File: src/rtl/dsram_arbiter_if.sv
// dsram_arbiter_if
// Bundles the three buses around the data-SRAM arbiter:
//   cpu_*   : memory-access stage request, stall and read-data return
//   dma_*   : DMA/debug master request, grant and read-data return
//   dsram_* : physical single-port SRAM macro (1-cycle read latency)
//   arb_state : debug view of the arbiter state (0 ARB, 1 LOCK)
// Modports:
//   slave  : the arbiter (consumes requests, drives grants and the SRAM)
//   master : the surrounding environment (requesters and SRAM macro)
interface dsram_arbiter_if;
  logic        cpu_cs;
  logic        cpu_we;
  logic [31:0] cpu_addr;
  logic [3:0]  cpu_ben;
  logic [31:0] cpu_wdata;
  logic        cpu_lock;
  logic        cpu_stall;
  logic [31:0] cpu_rdata;

  logic        dma_req;
  logic        dma_we;
  logic [31:0] dma_addr;
  logic [3:0]  dma_ben;
  logic [31:0] dma_wdata;
  logic        dma_gnt;
  logic        dma_rvalid;
  logic [31:0] dma_rdata;

  logic        dsram_cs;
  logic        dsram_we;
  logic [31:0] dsram_addr;
  logic [3:0]  dsram_ben;
  logic [31:0] dsram_wdata;
  logic [31:0] dsram_rdata;

  logic [1:0]  arb_state;

  modport slave (
    input  cpu_cs, cpu_we, cpu_addr, cpu_ben, cpu_wdata, cpu_lock,
    input  dma_req, dma_we, dma_addr, dma_ben, dma_wdata,
    input  dsram_rdata,
    output cpu_stall, cpu_rdata,
    output dma_gnt, dma_rvalid, dma_rdata,
    output dsram_cs, dsram_we, dsram_addr, dsram_ben, dsram_wdata,
    output arb_state
  );

  modport master (
    output cpu_cs, cpu_we, cpu_addr, cpu_ben, cpu_wdata, cpu_lock,
    output dma_req, dma_we, dma_addr, dma_ben, dma_wdata,
    output dsram_rdata,
    input  cpu_stall, cpu_rdata,
    input  dma_gnt, dma_rvalid, dma_rdata,
    input  dsram_cs, dsram_we, dsram_addr, dsram_ben, dsram_wdata,
    input  arb_state
  );
endinterface

File: src/rtl/dsram_arbiter.sv
// dsram_arbiter
// Shares the single-port data SRAM between the CPU memory-access stage and a
// DMA/debug master. The CPU normally owns the SRAM; a saturating starvation
// counter forces one DMA slot after STARVE_LIMIT consecutive ungranted DMA
// request cycles. The first half of a misaligned CPU store (cpu_lock) moves
// the arbiter to LOCK so the second half cannot be split by a DMA access.
// Grant and SRAM mux are combinational (same-cycle); DMA read data is steered
// back one cycle after the grant.
// Ports:
//   clk      : core clock, rising edge
//   cpurst_n : asynchronous active-low reset
//   bus      : dsram_arbiter_if.slave (cpu_*, dma_*, dsram_*, arb_state)
// Parameter:
//   STARVE_LIMIT : ungranted DMA cycles before DMA is forced (1..15)
module dsram_arbiter #(
  parameter int STARVE_LIMIT = 8
) (
  input  logic           clk,
  input  logic           cpurst_n,
  dsram_arbiter_if.slave bus
);

  localparam logic [3:0] LIMIT = 4'(STARVE_LIMIT);

  typedef enum logic [1:0] {
    ST_ARB  = 2'd0,
    ST_LOCK = 2'd1
  } state_t;

  typedef enum logic [1:0] {
    OWN_NONE = 2'd0,
    OWN_CPU  = 2'd1,
    OWN_DMA  = 2'd2
  } owner_t;

  state_t     state_q;
  state_t     state_d;
  owner_t     owner;
  logic [3:0] starve_cnt_q;
  logic [3:0] starve_cnt_d;
  logic       rd_dma_p1;

  function automatic logic [3:0] sat_inc(input logic [3:0] v);
    return (v == LIMIT) ? v : v + 4'd1;
  endfunction

  // Stage p0: owner selection, next state, SRAM mux (all combinational)
  always_comb begin
    owner   = OWN_NONE;
    state_d = ST_ARB;
    case (state_q)
      ST_LOCK: owner = OWN_CPU;
      default: begin
        if (bus.dma_req && (!bus.cpu_cs || starve_cnt_q == LIMIT))
          owner = OWN_DMA;
        else if (bus.cpu_cs)
          owner = OWN_CPU;
      end
    endcase
    // LOCK lasts exactly one cycle; cpu_lock seen in LOCK is ignored.
    if (state_q == ST_ARB && owner == OWN_CPU && bus.cpu_lock)
      state_d = ST_LOCK;
  end

  always_comb begin
    starve_cnt_d = sat_inc(starve_cnt_q);
    if (owner == OWN_DMA || !bus.dma_req)
      starve_cnt_d = 4'd0;
  end

  always_comb begin
    bus.dsram_cs    = 1'b0;
    bus.dsram_we    = 1'b0;
    bus.dsram_addr  = 32'd0;
    bus.dsram_ben   = 4'd0;
    bus.dsram_wdata = 32'd0;
    case (owner)
      OWN_CPU: begin
        bus.dsram_cs    = bus.cpu_cs;
        bus.dsram_we    = bus.cpu_we;
        bus.dsram_addr  = bus.cpu_addr;
        bus.dsram_ben   = bus.cpu_ben;
        bus.dsram_wdata = bus.cpu_wdata;
      end
      OWN_DMA: begin
        bus.dsram_cs    = 1'b1;
        bus.dsram_we    = bus.dma_we;
        bus.dsram_addr  = bus.dma_addr;
        bus.dsram_ben   = bus.dma_ben;
        bus.dsram_wdata = bus.dma_wdata;
      end
      default: ;
    endcase
  end

  assign bus.dma_gnt   = (owner == OWN_DMA);
  assign bus.cpu_stall = bus.cpu_cs && (owner != OWN_CPU);
  assign bus.arb_state = state_q;

  // Stage p1: state, starvation counter and DMA read-return flag
  always_ff @(posedge clk or negedge cpurst_n) begin
    if (!cpurst_n) begin
      state_q      <= ST_ARB;
      starve_cnt_q <= 4'd0;
      rd_dma_p1    <= 1'b0;
    end else begin
      state_q      <= state_d;
      starve_cnt_q <= starve_cnt_d;
      rd_dma_p1    <= (owner == OWN_DMA) && !bus.dma_we;
    end
  end

  // SRAM read data arrives one cycle after the grant; the CPU always sees it,
  // the DMA master only when the previous cycle was its read.
  assign bus.cpu_rdata  = bus.dsram_rdata;
  assign bus.dma_rvalid = rd_dma_p1;
  assign bus.dma_rdata  = rd_dma_p1 ? bus.dsram_rdata : 32'd0;

endmodule

File: src/flat_wrapper.sv
// flat-port wrapper written by rule: the top's interface ports become plain ports
module dsram_arbiter_flat 
#(
  parameter int STARVE_LIMIT = 8
)
  (clk, cpurst_n, bus_cpu_cs, bus_cpu_we, bus_cpu_addr, bus_cpu_ben, bus_cpu_wdata, bus_cpu_lock, bus_dma_req, bus_dma_we, bus_dma_addr, bus_dma_ben, bus_dma_wdata, bus_dsram_rdata, bus_cpu_stall, bus_cpu_rdata, bus_dma_gnt, bus_dma_rvalid, bus_dma_rdata, bus_dsram_cs, bus_dsram_we, bus_dsram_addr, bus_dsram_ben, bus_dsram_wdata, bus_arb_state);
  dsram_arbiter_if bus_i ();
  input  logic clk;
  input  logic cpurst_n;
  input wire logic [$bits(bus_i.cpu_cs)-1:0] bus_cpu_cs;
  input wire logic [$bits(bus_i.cpu_we)-1:0] bus_cpu_we;
  input wire logic [$bits(bus_i.cpu_addr)-1:0] bus_cpu_addr;
  input wire logic [$bits(bus_i.cpu_ben)-1:0] bus_cpu_ben;
  input wire logic [$bits(bus_i.cpu_wdata)-1:0] bus_cpu_wdata;
  input wire logic [$bits(bus_i.cpu_lock)-1:0] bus_cpu_lock;
  input wire logic [$bits(bus_i.dma_req)-1:0] bus_dma_req;
  input wire logic [$bits(bus_i.dma_we)-1:0] bus_dma_we;
  input wire logic [$bits(bus_i.dma_addr)-1:0] bus_dma_addr;
  input wire logic [$bits(bus_i.dma_ben)-1:0] bus_dma_ben;
  input wire logic [$bits(bus_i.dma_wdata)-1:0] bus_dma_wdata;
  input wire logic [$bits(bus_i.dsram_rdata)-1:0] bus_dsram_rdata;
  output wire logic [$bits(bus_i.cpu_stall)-1:0] bus_cpu_stall;
  output wire logic [$bits(bus_i.cpu_rdata)-1:0] bus_cpu_rdata;
  output wire logic [$bits(bus_i.dma_gnt)-1:0] bus_dma_gnt;
  output wire logic [$bits(bus_i.dma_rvalid)-1:0] bus_dma_rvalid;
  output wire logic [$bits(bus_i.dma_rdata)-1:0] bus_dma_rdata;
  output wire logic [$bits(bus_i.dsram_cs)-1:0] bus_dsram_cs;
  output wire logic [$bits(bus_i.dsram_we)-1:0] bus_dsram_we;
  output wire logic [$bits(bus_i.dsram_addr)-1:0] bus_dsram_addr;
  output wire logic [$bits(bus_i.dsram_ben)-1:0] bus_dsram_ben;
  output wire logic [$bits(bus_i.dsram_wdata)-1:0] bus_dsram_wdata;
  output wire logic [$bits(bus_i.arb_state)-1:0] bus_arb_state;
  assign bus_i.cpu_cs = bus_cpu_cs;
  assign bus_i.cpu_we = bus_cpu_we;
  assign bus_i.cpu_addr = bus_cpu_addr;
  assign bus_i.cpu_ben = bus_cpu_ben;
  assign bus_i.cpu_wdata = bus_cpu_wdata;
  assign bus_i.cpu_lock = bus_cpu_lock;
  assign bus_i.dma_req = bus_dma_req;
  assign bus_i.dma_we = bus_dma_we;
  assign bus_i.dma_addr = bus_dma_addr;
  assign bus_i.dma_ben = bus_dma_ben;
  assign bus_i.dma_wdata = bus_dma_wdata;
  assign bus_i.dsram_rdata = bus_dsram_rdata;
  assign bus_cpu_stall = bus_i.cpu_stall;
  assign bus_cpu_rdata = bus_i.cpu_rdata;
  assign bus_dma_gnt = bus_i.dma_gnt;
  assign bus_dma_rvalid = bus_i.dma_rvalid;
  assign bus_dma_rdata = bus_i.dma_rdata;
  assign bus_dsram_cs = bus_i.dsram_cs;
  assign bus_dsram_we = bus_i.dsram_we;
  assign bus_dsram_addr = bus_i.dsram_addr;
  assign bus_dsram_ben = bus_i.dsram_ben;
  assign bus_dsram_wdata = bus_i.dsram_wdata;
  assign bus_arb_state = bus_i.arb_state;
  dsram_arbiter #(.STARVE_LIMIT(STARVE_LIMIT)) u_core (.clk(clk), .cpurst_n(cpurst_n), .bus(bus_i));
endmodule
File: config.mk
export PLATFORM = ihp-sg13g2
export DESIGN_NAME = dsram_arbiter_flat
export DESIGN_NICKNAME = d
export VERILOG_FILES = /design/src/rtl/dsram_arbiter_if.sv /design/src/rtl/dsram_arbiter.sv /design/src/flat_wrapper.sv
export SDC_FILE = /design/constraint.sdc
export NUM_CORES = 1
export LEC_CHECK = 0
export BUFFER_PORTS_ARGS = -buffer_cell sg13g2_buf_4
export CELL_PAD_IN_SITES_DETAIL_PLACEMENT = 0
export CELL_PAD_IN_SITES_GLOBAL_PLACEMENT = 1
export CORE_MARGIN = 25
export CORE_UTILIZATION = 33
export CTS_BUF_LIST = sg13g2_buf_8
export DETAILED_ROUTE_END_ITERATION = 8
export PLACE_DENSITY_LB_ADDON = 0.1
export SYNTH_ARGS = -nofsm -noshare
export SYNTH_HDL_FRONTEND = slang
export SYNTH_SLANG_ARGS = --single-unit
export TNS_END_PERCENT = 30
File: constraint.sdc
create_clock -name clk -period 1.2 [get_ports clk]
set_input_delay 0.3 -clock clk [delete_from_list [all_inputs] [get_ports clk]]
set_output_delay 0.3 -clock clk [all_outputs]
set_load 0.005 [all_outputs]
== Yosys cells after proc, flatten, opt, wreduce, memory -nomap -nowiden ==
Cells that the tools add are included.

* Bits of input ports: 175
* Flip-flop bits (word level): 6
* Logic and storage cells: 33

* Reductions and logical operators: 11
* Equal/unequal tests: 6
* Multiplexer cells: 12
* $add $sub $neg: 1

{| class="wikitable"
|+ Operator list
! operator !! number
|-
| 32-bit one-hot mux with 2 select lines || 2
|-
| 32-bit 2-to-1 mux || 1
|-
| 4-bit 2-to-1 mux || 2
|-
| 4-bit one-hot mux with 2 select lines || 1
|-
| 1-bit logical AND || 5
|-
| 4-bit by 1-bit adder with 4-bit output (second input constant) || 1
|-
| 4-bit equality test (second input constant) || 1
|-
| 2-bit 2-to-1 mux || 2
|-
| 1-bit one-hot mux with 2 select lines || 2
|-
| 1-bit zero test || 3
|-
| 2-bit by 1-bit equality test with 1-bit output (second input constant) || 1
|-
| 2-bit equality test (second input constant) || 1
|-
| 2-bit zero test || 1
|-
| 1-bit logical OR || 2
|-
| 1-bit 2-to-1 mux || 2
|-
| 2-bit by 1-bit inequality test with 1-bit output (second input constant) || 1
|-
| 2-bit inequality test (second input constant) || 1
|-
| 1-bit equality test (second input constant) || 1
|}

== Depth between registers and ports, before layout ==
Gate-level depths: netlist of the first run.

* Depth in word-level cells: 9
* Depth in mapped cells: 7
* Gate-level depth less buffers: 3

== Least setup slack after synthesis of the first run ==
OpenSTA, ideal clock, no wires.

* Path kind: in2out
* From: input bus_dma_req
* To: output bus_dsram_wdata[21]
* Arrival time: 840 ps
* Slack: 60 ps
* Required time: 900 ps
* Cell stages on the path: 7
* Path through: buf_16 nor2b_2 buf_8 buf_16 buf_16 o21ai_1 nand4_1

* Longest elaborated chain between the ends: 5
* Elaborated cells between the ends (all ways): 6

{| class="wikitable"
|+ Ends and longest elaborated chain
! element !! RTL line !! source
|-
| from (decl) || flat_wrapper.sv:16 || <nowiki>input wire logic [$bits(bus_i.dma_req)-1:0] bus_dma_req;</nowiki>
|-
| 1-bit logical AND (*) || dsram_arbiter.sv:54 || <nowiki>if (bus.dma_req && (!bus.cpu_cs || starve_cnt_q == LIMIT))</nowiki>
|-
| 2-bit 2-to-1 mux (*) || dsram_arbiter.sv:54 ||
|-
| 2-bit 2-to-1 mux (*) || dsram_arbiter.sv:51 || <nowiki>case (state_q)</nowiki>
|-
| 2-bit equality test or 2-bit by 1-bit equality test with 1-bit output (tied branches) || dsram_arbiter.sv:77 || <nowiki>case (owner)</nowiki>
|-
| 32-bit one-hot mux with 2 select lines (*) || dsram_arbiter.sv:77 ||
|-
| to (decl) || flat_wrapper.sv:31 || <nowiki>output wire logic [$bits(bus_i.dsram_wdata)-1:0] bus_dsram_wdata;</nowiki>
|}

Every way passes the cells marked *; elsewhere a longest branch is shown, timed or not.

== Worst setup path after layout of the first run ==
* From: register u_core.starve_cnt_q[1]
* To: output bus_dsram_wdata[12]

* Longest elaborated chain between the ends: 7
* Elaborated cells between the ends (all ways): 8

{| class="wikitable"
|+ Ends and longest elaborated chain
! element !! RTL line !! source
|-
| from (decl) || dsram_arbiter.sv:39 || <nowiki>logic [3:0] starve_cnt_q;</nowiki>
|-
| from (signal assigned) || dsram_arbiter.sv:108 || <nowiki>starve_cnt_q <= starve_cnt_d;</nowiki>
|-
| 4-bit equality test (*) || dsram_arbiter.sv:54 ||
|-
| 1-bit logical OR (*) || dsram_arbiter.sv:54 ||
|-
| 1-bit logical AND (*) || dsram_arbiter.sv:54 ||
|-
| 2-bit 2-to-1 mux (*) || dsram_arbiter.sv:54 ||
|-
| 2-bit 2-to-1 mux (*) || dsram_arbiter.sv:51 ||
|-
| 2-bit equality test or 2-bit by 1-bit equality test with 1-bit output (tied branches) || dsram_arbiter.sv:77 ||
|-
| 32-bit one-hot mux with 2 select lines (*) || dsram_arbiter.sv:77 ||
|}

Marks and branches as above.

==> summary.md, run 1 <==
| Metric | Value |
|---|---|
| Status | complete, but fails checks |
| Failing checks | setup timing |
| Final hold vios | 0 |
| Final setup vio count | 70 |
| I/O Pins | between 300 and 400 |
| Antenna violations before repair | 0 |
| Final Slew Violations | 0 |
| Tap cells | 0 |
| XOR/XNOR Fraction of Synth Area | 0.391% |
| Synth-to-layout area growth | 71.5% |
| Area fraction in compound gates after synthesis | between 10% and 20% |
| Clk Latency, worst-skew pair | 120 ps |
| Design area | between 10,000 and 15,000 sq um |
| Std-Cell Rows | 39 |
| Mapped Area | approximately 7400 sq um |
| Synthesized flop and latch total | 6 |
| Synth cell types | 28 |
| First-pass GRT wire length | between 40,000 and 50,000 um |
| PortBufs | 312 |
| R2r setup slk | 200 ps |
| Crit path kind | reg -> out |
| Share of cells above drive strength 1 | 46.3% |
| Post-synthesis simple-gate area fraction | between 40 and 50% |
| Clock Path Buffers | 2 |
| Commonest cells post-synth | 139 x o21ai_1, 138 x nand4_1, 101 x and2_1 |
| Worst-path maximum fanout | 7 |
| Syn nets | around 780 |
| DRC | 0 |
| Nets | ~1,200 |
| Main synth FF type | dfrbpq_1 |
| DRT Wirelength | about 32,000 um |
| Core area | ~22,000 sq um |
| Max-fanout violation count | 0 |
| Slew at the pin closest to its max-slew limit | roughly 200 ps |
| Leakage | about 720 nW |
| Arr. time, crit path | 1050 ps |
| Starting Density | roughly a third |
| Most common cell in the netlist | o21ai_1 |
| Fillcell total | about 1,300 |
| Routed vias/inst | between 6 and 7 |
| Area contributors post-synth | nand4_1 20%, o21ai_1 17%, buf_8 16%, and2_1 12%, buf_16 12% |
| Die height | about 200 um |
| Worst setup margin | -152 ps |
| Clk Tree Root Cell | buf_8 |
| Final HPWL DP | around 28,000 um |
| Startpoint Class | flop |
| Final Non-Filler Cells | around 980 |
| Mux cell area share after synthesis | 0% |
| Cell taking the most area after synthesis | nand4_1 |
| Vias in the first global route | 6,006 |
| Mapped Avg Cell Area | 12.3 sq um |
| Initial DRC count | roughly 430 |
| Worst vdd ir | just over 0.003 V |
| P per Cell Area | 176 nW/um^2 |
| Sink Count | 6 |
| Die width | about 200 um |
| DR WL/cell | between 30 and 40 um |
| Clock transition at path regs | ~20 ps |
| Crit path capture type | output port |
| Global route overflow | 0 |
| Sequential share of the synthesized area | a little under 4% |
| Required time of the worst setup path | about 900 ps |
| Cts bufs inserted | 3 |
| Placed inst area | around 12,000 sq um |
| Final Cycle Share | 113% |
| CTS H-tree depth | 1 |
| Fmax | 740 MHz |
| Post-Synthesis Cells | 602 |
| ANT nets after route | 0 |
| Via count | ~6,000 |
| Largest net degree at the start of global routing | 9 |
| Clk_skew | ~0.25 ps |
| Register area | about 300 sq um |
| Yosys top cell area share | about a fifth |
| TritonRoute pass-1 iters | 5 |
| Synth Warn # | 1 |
| Placer Congestion | 0.651 |
| Setup WS pre-CTS | -181 ps |
| CTS tree | done |
| Die ar. | about 40,000 sq um |
| Tmin final | 1350 ps |
| Largest family of logic cells by synthesized area | simple AND/OR/NAND/NOR gates |
| Max-cap violation count | 0 |
| Max-slew headroom | between 90% and 100% |
| RSZ-0062 raised after global routing | true |
| GRT Total Usage | slightly above 10% |
| Tightest Hold Check Type | in -> reg |
| # diodes | 0 |
| Footprint of the multi-input gates | around 4600 sq um |
| Inst Count DP | approximately 960 |
metal layers:
metal   part of all wire (%)  up-vias  routed length (um)  global-route usage [%]
Metal2                    52     2849               16900                    25.8
Metal4                   2.7        0                 861                   0.112
Metal3                    45      185               14500                    16.1
Metal1                     -     2981                   -                       -
Metal5                     0        -                   0                       0
cells in the final DEF (no fill, tap or decap):
master    synthesis  final
buf_4             7    321
o21ai_1         139    139
nand4_1         138    138
and2_1          101    101
buf_8            52     74
nand3_1          69     69
buf_1            38     60
buf_2             1     28
buf_16           20     16
dfrbpq_2          0      5
a21oi_1           5      4
nor2_2            2      3
nor2b_2           2      3
nor2_1            4      3
nand2b_1          2      2
nand2_1           2      2
inv_1             1      1
a21oi_2           0      1
or2_2             1      1
nand3b_1          1      1
nor4_2            0      1
nor3_1            1      1
xnor2_1           1      1
nor2b_1           2      1
or3_2             1      1
and4_2            1      1
nor4_1            2      1
xor2_1            1      1
tielo             1      1
dfrbpq_1          6      1
what timing repair did:
action,CTS,global route
cloned,0,0
setup buffers,14,9
pin swaps,86,72
endpoints found under the setup margin,72,72
hold buffers,0,0
gates resized for setup,76,26
path summary, 6_finish.rpt:
| kind | start | to | cells past startpoint |
|---|---|---|---|
| worst min-delay path | bus_dma_we | u_core.bus.dma_rvalid | 2 |
| worst min register to register | u_core.starve_cnt_q[3] | u_core.starve_cnt_q[3] | 3 |
| max in group asynchronous | cpurst_n | u_core.bus.arb_state[0] | 1 |
| worst max-delay path | u_core.starve_cnt_q[1] | bus_dsram_wdata[12] | 6 |
| worst max register to register | u_core.bus.arb_state[0] | u_core.starve_cnt_q[3] | 6 |
| min in group asynchronous | cpurst_n | u_core.bus.dma_rvalid | 1 |
worst max-delay path: stages (launching register included):
cell and delay [ps]:
dfrbpq_2 180, or2_2 170, buf_8 110, buf_8 80, o21ai_1 90, nand4_1 170, buf_4 130
kinds of logic (layout without fill, tap and decap cells):
kind of cell    Yosys count  in the layout
simple gates            329            329
buf+inv                 120            500
other cells               1              1
compound gates          144            144
flops                     6              6
xor+xnor                  2              2
per-stage QoR:
stage	power (W)	setup TNS [ps]	hold WS, ps	util, %
after floorplan	0.00102	0	305	-
after global placement	0.00184	-7970	374	52.9
after detailed placement	0.00186	-9690	391	52.9
after CTS	0.00222	-7820	338	56.4
after global routing	0.00237	-12010	345	57.9
final	0.00224	-7560	343	57.9
final cells by class:
class                   instances  share of cell area [%]
clock buffers                   3                   0.555
inverters                       1                  0.0427
multi-input cells             475                    36.2
flip-flops and latches          6                    2.38
tie cells                       1                  0.0569
repair buffers                496                    60.8
registers in the layout, indices dropped and copies added (netlist names):
signal                 flops
u_core.starve_cnt_q        4
u_core.bus.arb_state       1
u_core.bus.dma_rvalid      1
power by group:
part	internal (W)	switching [W]
clock network	0.000183	0.0000557
registers	0.000283	0.00000509
logic	0.00105	0.000668
total	0.00151	0.000729
Note: power is estimated with default switching activity, not from simulation.
==> inputs of run 2 (changes only) <==
Settings changed: SKIP_CTS_REPAIR_TIMING from default to 1.
==> run 2 against run 1 <==
Against the previous run:
- sequential share of layout area hardly changed
- sequential cell count stayed put
- largest power group unchanged
- clock skew hardly changed
- routed wire length is 0.27% lower
- fmax is 1.6% lower
- via count is 0.20% higher
- final cell count is 0.10% higher
- worst setup slack worse by 21 ps
- die area stayed put
- non-clock buffer count is 1 higher
- clock power hardly changed
- first-iteration DRC count is 11% higher
- the run still ends with setup timing unresolved
==> summary.md, run 2 (synthesis results as in run 1) <==
| Metric | Value |
|---|---|
| First-pass GRT wire length | roughly 46,000 um |
| CTS tree | done |
| Status | complete, but fails checks |
| Final HPWL DP | approximately 28,000 um |
| Sw frac | between 30% and 40% |
| Clk_skew | around 0.27 ps |
| Tap cells | 0 |
| Commonest cells after routing, fill and taps aside | 338 x buf_4, 139 x o21ai_1, 138 x nand4_1 |
| Vias in the first global route | approximately 5,900 |
| Die ar. | roughly 40,000 sq um |
| Inst Count DP | 957 |
| Final setup vio count | between 70 and 80 |
| Slew at the pin closest to its max-slew limit | 194 ps |
| Nets | around 1,200 |
| Max-cap violation count | 0 |
| WL Metal4 | about 900 um |
| Worst vdd ir | roughly 0.0027 V |
| Crit path capture type | output port |
| WL Metal2 | 16,800 um |
| Largest net degree at the start of global routing | 9 |
| Net Sw Power | 0.000720 W |
| Die width | ~200 um |
| Arr. time, crit path | ~1100 ps |
| Reg power frac | 13.1% |
| Worst path slowest cell | dfrbpq_2 |
| # diodes | 0 |
| Final TNS setup | -7830 ps |
| TritonRoute pass-1 iters | 5 |
| Starting Density | between 30% and 40% |
| Crit-path max cell delay | around 180 ps |
| Most flop-heavy register | u_core.starve_cnt_q |
| Final Cycle Share | 114% |
| Core area | about 22,000 sq um |
| I/O Pins | ~310 |
| P per Cell Area | ~180 nW/um^2 |
| PortBufs | around 310 |
| Antenna violations before repair | 0 |
| Metal3 wire length | between 10,000 and 15,000 um |
| Via count | 6,027 |
| Cts bufs inserted | 3 |
| Clock Path Buffers | 2 |
| Fmax | ~730 MHz |
| Fillcell total | 1,297 |
| Final hold vios | 0 |
| Tightest Hold Check Type | in -> reg |
| Startpoint Class | flop |
| Final Non-Filler Cells | 983 |
| Failing checks | setup timing |
| Clock network fraction of design power | around 11% |
| Routed vias/inst | 6.13 |
| Share of cells above drive strength 1 | 46.1% |
| Worst-path maximum fanout | 8 |
| Cell Chain, Critical Path | or2_2 -> buf_4 -> buf_4 -> o21ai_1 -> nand4_1 -> buf_4 |
| Placer Congestion | 0.651 |
| Most frequent CP cell | buf_4 |
| Global route overflow | 0 |
| Leakage | 728 nW |
| Initial DRC count | a little under 500 |
| DRT Wirelength | about 32,000 um |
| Cell-internal power | between 0.001 and 0.0015 W |
| Synth-to-layout area growth | 67.9% |
| Max FFs per register | 4 |
| Final Slew Violations | 0 |
| Tmin final | about 1400 ps |
| Clk Latency, worst-skew pair | approximately 120 ps |
| Clock transition at path regs | about 20 ps |
| Combinational fraction of design power | around 76% |
| Clk Tree Root Cell | buf_8 |
| Max-fanout violation count | 0 |
| GRT Total Usage | between 10% and 20% |
| Worst setup margin | -174 ps |
| Required time of the worst setup path | around 900 ps |
| Max-slew headroom | around 92% |
| Commonest non-fill, non-tap cell in the layout | buf_4 |
| ANT nets after route | 0 |
| Sink Count | 6 |
| RSZ-0062 raised after global routing | true |
| DR WL/cell | 32.7 um |
| Crit path kind | reg -> out |
| Die height | roughly 200 um |
| DRC | 0 |
| Std-Cell Rows | 39 |
| CTS H-tree depth | 1 |
## run 2: cell types whose count changed in the layout (fill, tap and decap cells not counted), sizes merged
cell	previous run	this run
buf	499	500
## run 2: worst max-delay path: cells and delay by family (launching register included)
kind / cells / cell delay [ps]
buffers and inverters: 3 / 350
AO/OA/AOI/OAI: 1 / 90
flip-flops: 1 / 180
AND/OR/NAND/NOR: 2 / 330
## run 2: power groups by stage
stage	registers [W]	clock network (W)	logic, W
finish	0.000288	0.000239	0.00168
global route	0.000289	0.000247	0.00180
CTS	0.000286	0.000241	0.00158
detailed placement	0.000288	0	0.00157
global placement	0.000288	0	0.00155
floorplan	0.000286	0	0.000730
## run 2: path summary, 6_finish.rpt
path                            slack, ps  cells past startpoint                    start                 endpoint
max in group asynchronous             800                      1                 cpurst_n  u_core.bus.arb_state[0]
worst max register to register        140                      6  u_core.bus.arb_state[0]   u_core.starve_cnt_q[3]
worst min-delay path                  340                      2               bus_dma_we    u_core.bus.dma_rvalid
worst max-delay path                 -170                      6   u_core.starve_cnt_q[2]       bus_dsram_wdata[8]
worst min register to register        400                      3   u_core.starve_cnt_q[3]   u_core.starve_cnt_q[3]
min in group asynchronous             380                      1                 cpurst_n    u_core.bus.dma_rvalid
## run 2: layer usage
metal | GRT usage [%] | up-vias | part of all wire [%]
Metal5 | 0 | - | 0
Metal4 | 0.112 | 0 | 2.7
Metal3 | 16.0 | 214 | 45
Metal1 | - | 2973 | -
Metal2 | 25.2 | 2840 | 52
## run 2: cell type report
type	instances	area [sq um]	share of cell area, %
Clock buffer	3	70.8	0.567
Inverter	1	7.26	0.0582
Multi-Input combinational cell	475	4620	37.0
Sequential cell	6	301	2.41
Tie cell	1	7.26	0.0582
Timing Repair Buffer	497	7480	59.9
## run 2: per-stage QoR
stage / utilization [%] / power [W] / cell area [sq um] / hold slack (ps) / setup slack, ps
floorplan: - / 0.00102 / 7430 / 305 / 59.7
global placement: 52.9 / 0.00184 / 11600 / 374 / -142
detailed placement: 52.9 / 0.00186 / 11600 / 391 / -181
CTS: 53.2 / 0.00211 / 11700 / 338 / -264
global route: 56.7 / 0.00233 / 12500 / 346 / -232
finish: 56.7 / 0.00220 / 12500 / 339 / -174
==> inputs of run 3 (changes only) <==
Settings changed: HOLD_SLACK_MARGIN from default to 0.1, PLACE_DENSITY_LB_ADDON 0.1 to 0.15.
==> run 3 against run 2 <==
Against the previous run:
- count of clock-buffer cells in the layout unchanged
- the flow still finishes with violations (setup timing)
- final area shrank 1.8%
- largest power group unchanged
- largest cell class unchanged
- die area unchanged
- clock power grew 2%
- non-clock buffer count decreased by 13
- register-to-register slack improved by 80 ps
- sequential share of layout area grew 0.060 points
==> summary.md, run 3 (synthesis results as in run 1) <==
| Metric | Value |
|---|---|
| Status | complete, but fails checks |
| Failing checks | setup timing |
| Final Slew Violations | 0 |
| PortBufs | ~310 |
| Tap cells | 0 |
| Max-slew headroom | 92.1% |
| Worst vdd ir | between 0.002 and 0.003 V |
| Initial DRC count | a little over 500 |
| Register area | slightly above 300 sq um |
| Arr. time, crit path | 1070 ps |
| Clock Path Buffers | 2 |
| R2r setup slk | ~220 ps |
| Core area | approximately 22,000 sq um |
| DRC | 0 |
| Synth-to-layout area growth | 64.8% |
| Startpoint Class | primary input |
| Final TNS setup | -8450 ps |
| I/O Pins | 314 |
| Final hold vios | 0 |
| DRT Wirelength | about 32,000 um |
| Crit path kind | in -> out |
| CTS H-tree depth | 1 |
| Reg power frac | between 10% and 20% |
| Final Cycle Share | 115% |
| Die width | around 200 um |
| Largest net degree at the start of global routing | 9 |
| P per Cell Area | 178 nW/um^2 |
| Hold Path Sink | u_core.bus.dma_rvalid |
| Max-cap violation count | 0 |
| Placed inst area | roughly 11,000 sq um |
| Starting Density | roughly a third |
| R2r endpoint | u_core.starve_cnt_q[3] |
| Routed vias/inst | a little over 6 |
| Clock network fraction of design power | between 10% and 20% |
| Metal3 wire length | between 15,000 and 20,000 um |
| CTS tree | done |
| Required time of the worst setup path | about 900 ps |
| Die ar. | ~40,000 sq um |
| Commonest non-fill, non-tap cell in the layout | buf_4 |
| Sink Count | 6 |
| Cell-internal power | around 0.0015 W |
| Tmin final | ~1400 ps |
| Worst setup path start | bus_dma_req |
| Clock transition at path regs | 20 ps |
| GRT Total Usage | under 10% |
| Design area | about 12,000 sq um |
| # diodes | 0 |
| Tightest Hold Check Type | in -> reg |
| Std-Cell Rows | 39 |
| Vias in the first global route | 5,849 |
| Placer Congestion | just under 0.7 |
| TritonRoute pass-1 iters | 4 |
| DR WL/cell | 33.2 um |
| Clk Tree Root Cell | buf_8 |
| First-pass GRT wire length | around 45,000 um |
| Final HPWL DP | 28,200 um |
| Cts bufs inserted | 3 |
| WL Metal2 | 16,000 um |
| Share of cells above drive strength 1 | between 40% and 50% |
| Clk Latency, worst-skew pair | around 120 ps |
| R2R cell count | 5 |
| ANT nets after route | 0 |
| Net Sw Power | around 0.00072 W |
| Final hold slack | around 330 ps |
| Final setup vio count | between 70 and 80 |
| WL Metal4 | about 910 um |
| Global route overflow | 0 |
| RSZ-0062 raised after global routing | true |
| Sw frac | between 30% and 40% |
| Worst setup margin | -175 ps |
| Worst-path maximum fanout | 8 |
| Commonest cells after routing, fill and taps aside | 335 x buf_4, 139 x o21ai_1, 138 x nand4_1 |
| Max FFs per register | 4 |
| Most flop-heavy register | u_core.starve_cnt_q |
| Die height | 200 um |
| Crit path capture type | output port |
| Max-fanout violation count | 0 |
| Reg2reg start | u_core.bus.arb_state[0] |
| Antenna violations before repair | 0 |
| Min-delay src | bus_dma_we |
| Combinational fraction of design power | approximately three quarters |
| Post-layout util | 55.7% |
| Power Total | roughly 0.0022 W |
| Top layer in use | Metal5 |
| Fillcell total | about 1,300 |
| Hold Path Stages | 2 |
| Clk_skew | 1.16 ps |
| Fmax | around 730 MHz |
| Footprint of the multi-input gates | approximately 4600 sq um |
| Slew at the pin closest to its max-slew limit | between 150 and 200 ps |
| Via count | around 6,000 |
| Nets | around 1,100 |
| Leakage | around 740 nW |
==> run 3: cell count changes in the layout (fill, tap and decap cells not counted), sizes merged <==
cell	before	now
buf	500	487
==> run 3: stage by stage <==
stage	worst slack [ps]	cells
floorplan	59.7	602
global placement	-175	957
detailed placement	-312	958
CTS	-314	961
global route	-256	970
finish	-175	970
==> run 3: power groups by stage <==
stage	logic (W)	registers (W)	clock network [W]
floorplan	0.000730	0.000286	0
global placement	0.00153	0.000288	0
detailed placement	0.00155	0.000288	0
CTS	0.00155	0.000286	0.000245
global route	0.00176	0.000290	0.000253
finish	0.00164	0.000289	0.000243
==> run 3: metal layers <==
metal | vias to the layer above | GRT usage [%]
Metal5 | - | 0
Metal4 | 9 | 0.0112
Metal3 | 209 | 16.1
Metal2 | 2779 | 24.6
Metal1 | 2957 | -
==> run 3: final cells by class <==
| cell class | count | area share [%] |
|---|---|---|
| inverters | 1 | 0.0444 |
| repair buffers | 484 | 59.2 |
| clock buffers | 3 | 0.578 |
| flip-flops and latches | 6 | 2.47 |
| tie cells | 1 | 0.0592 |
| multi-input cells | 475 | 37.7 |
==> run 3: critical path: stages <==
cell and delay, ps:
buf_16 50, nor2b_2 170, buf_8 120, buf_16 70, nand4_1 130, nand4_1 110, buf_4 120
==> run 3: worst max-delay path by stage <==
stage / endpoint / slack, ps / depth (start not counted)
2_1_floorplan: bus_dsram_wdata[21] / 60 / 7
3_3_place_gp: bus_dsram_wdata[27] / -170 / 7
6_report: bus_dsram_wdata[6] / -170 / 7
3_5_place_dp: bus_dsram_addr[12] / -310 / 9
4_1_cts: bus_dsram_addr[12] / -310 / 9
5_1_grt: bus_dsram_wdata[6] / -260 / 6
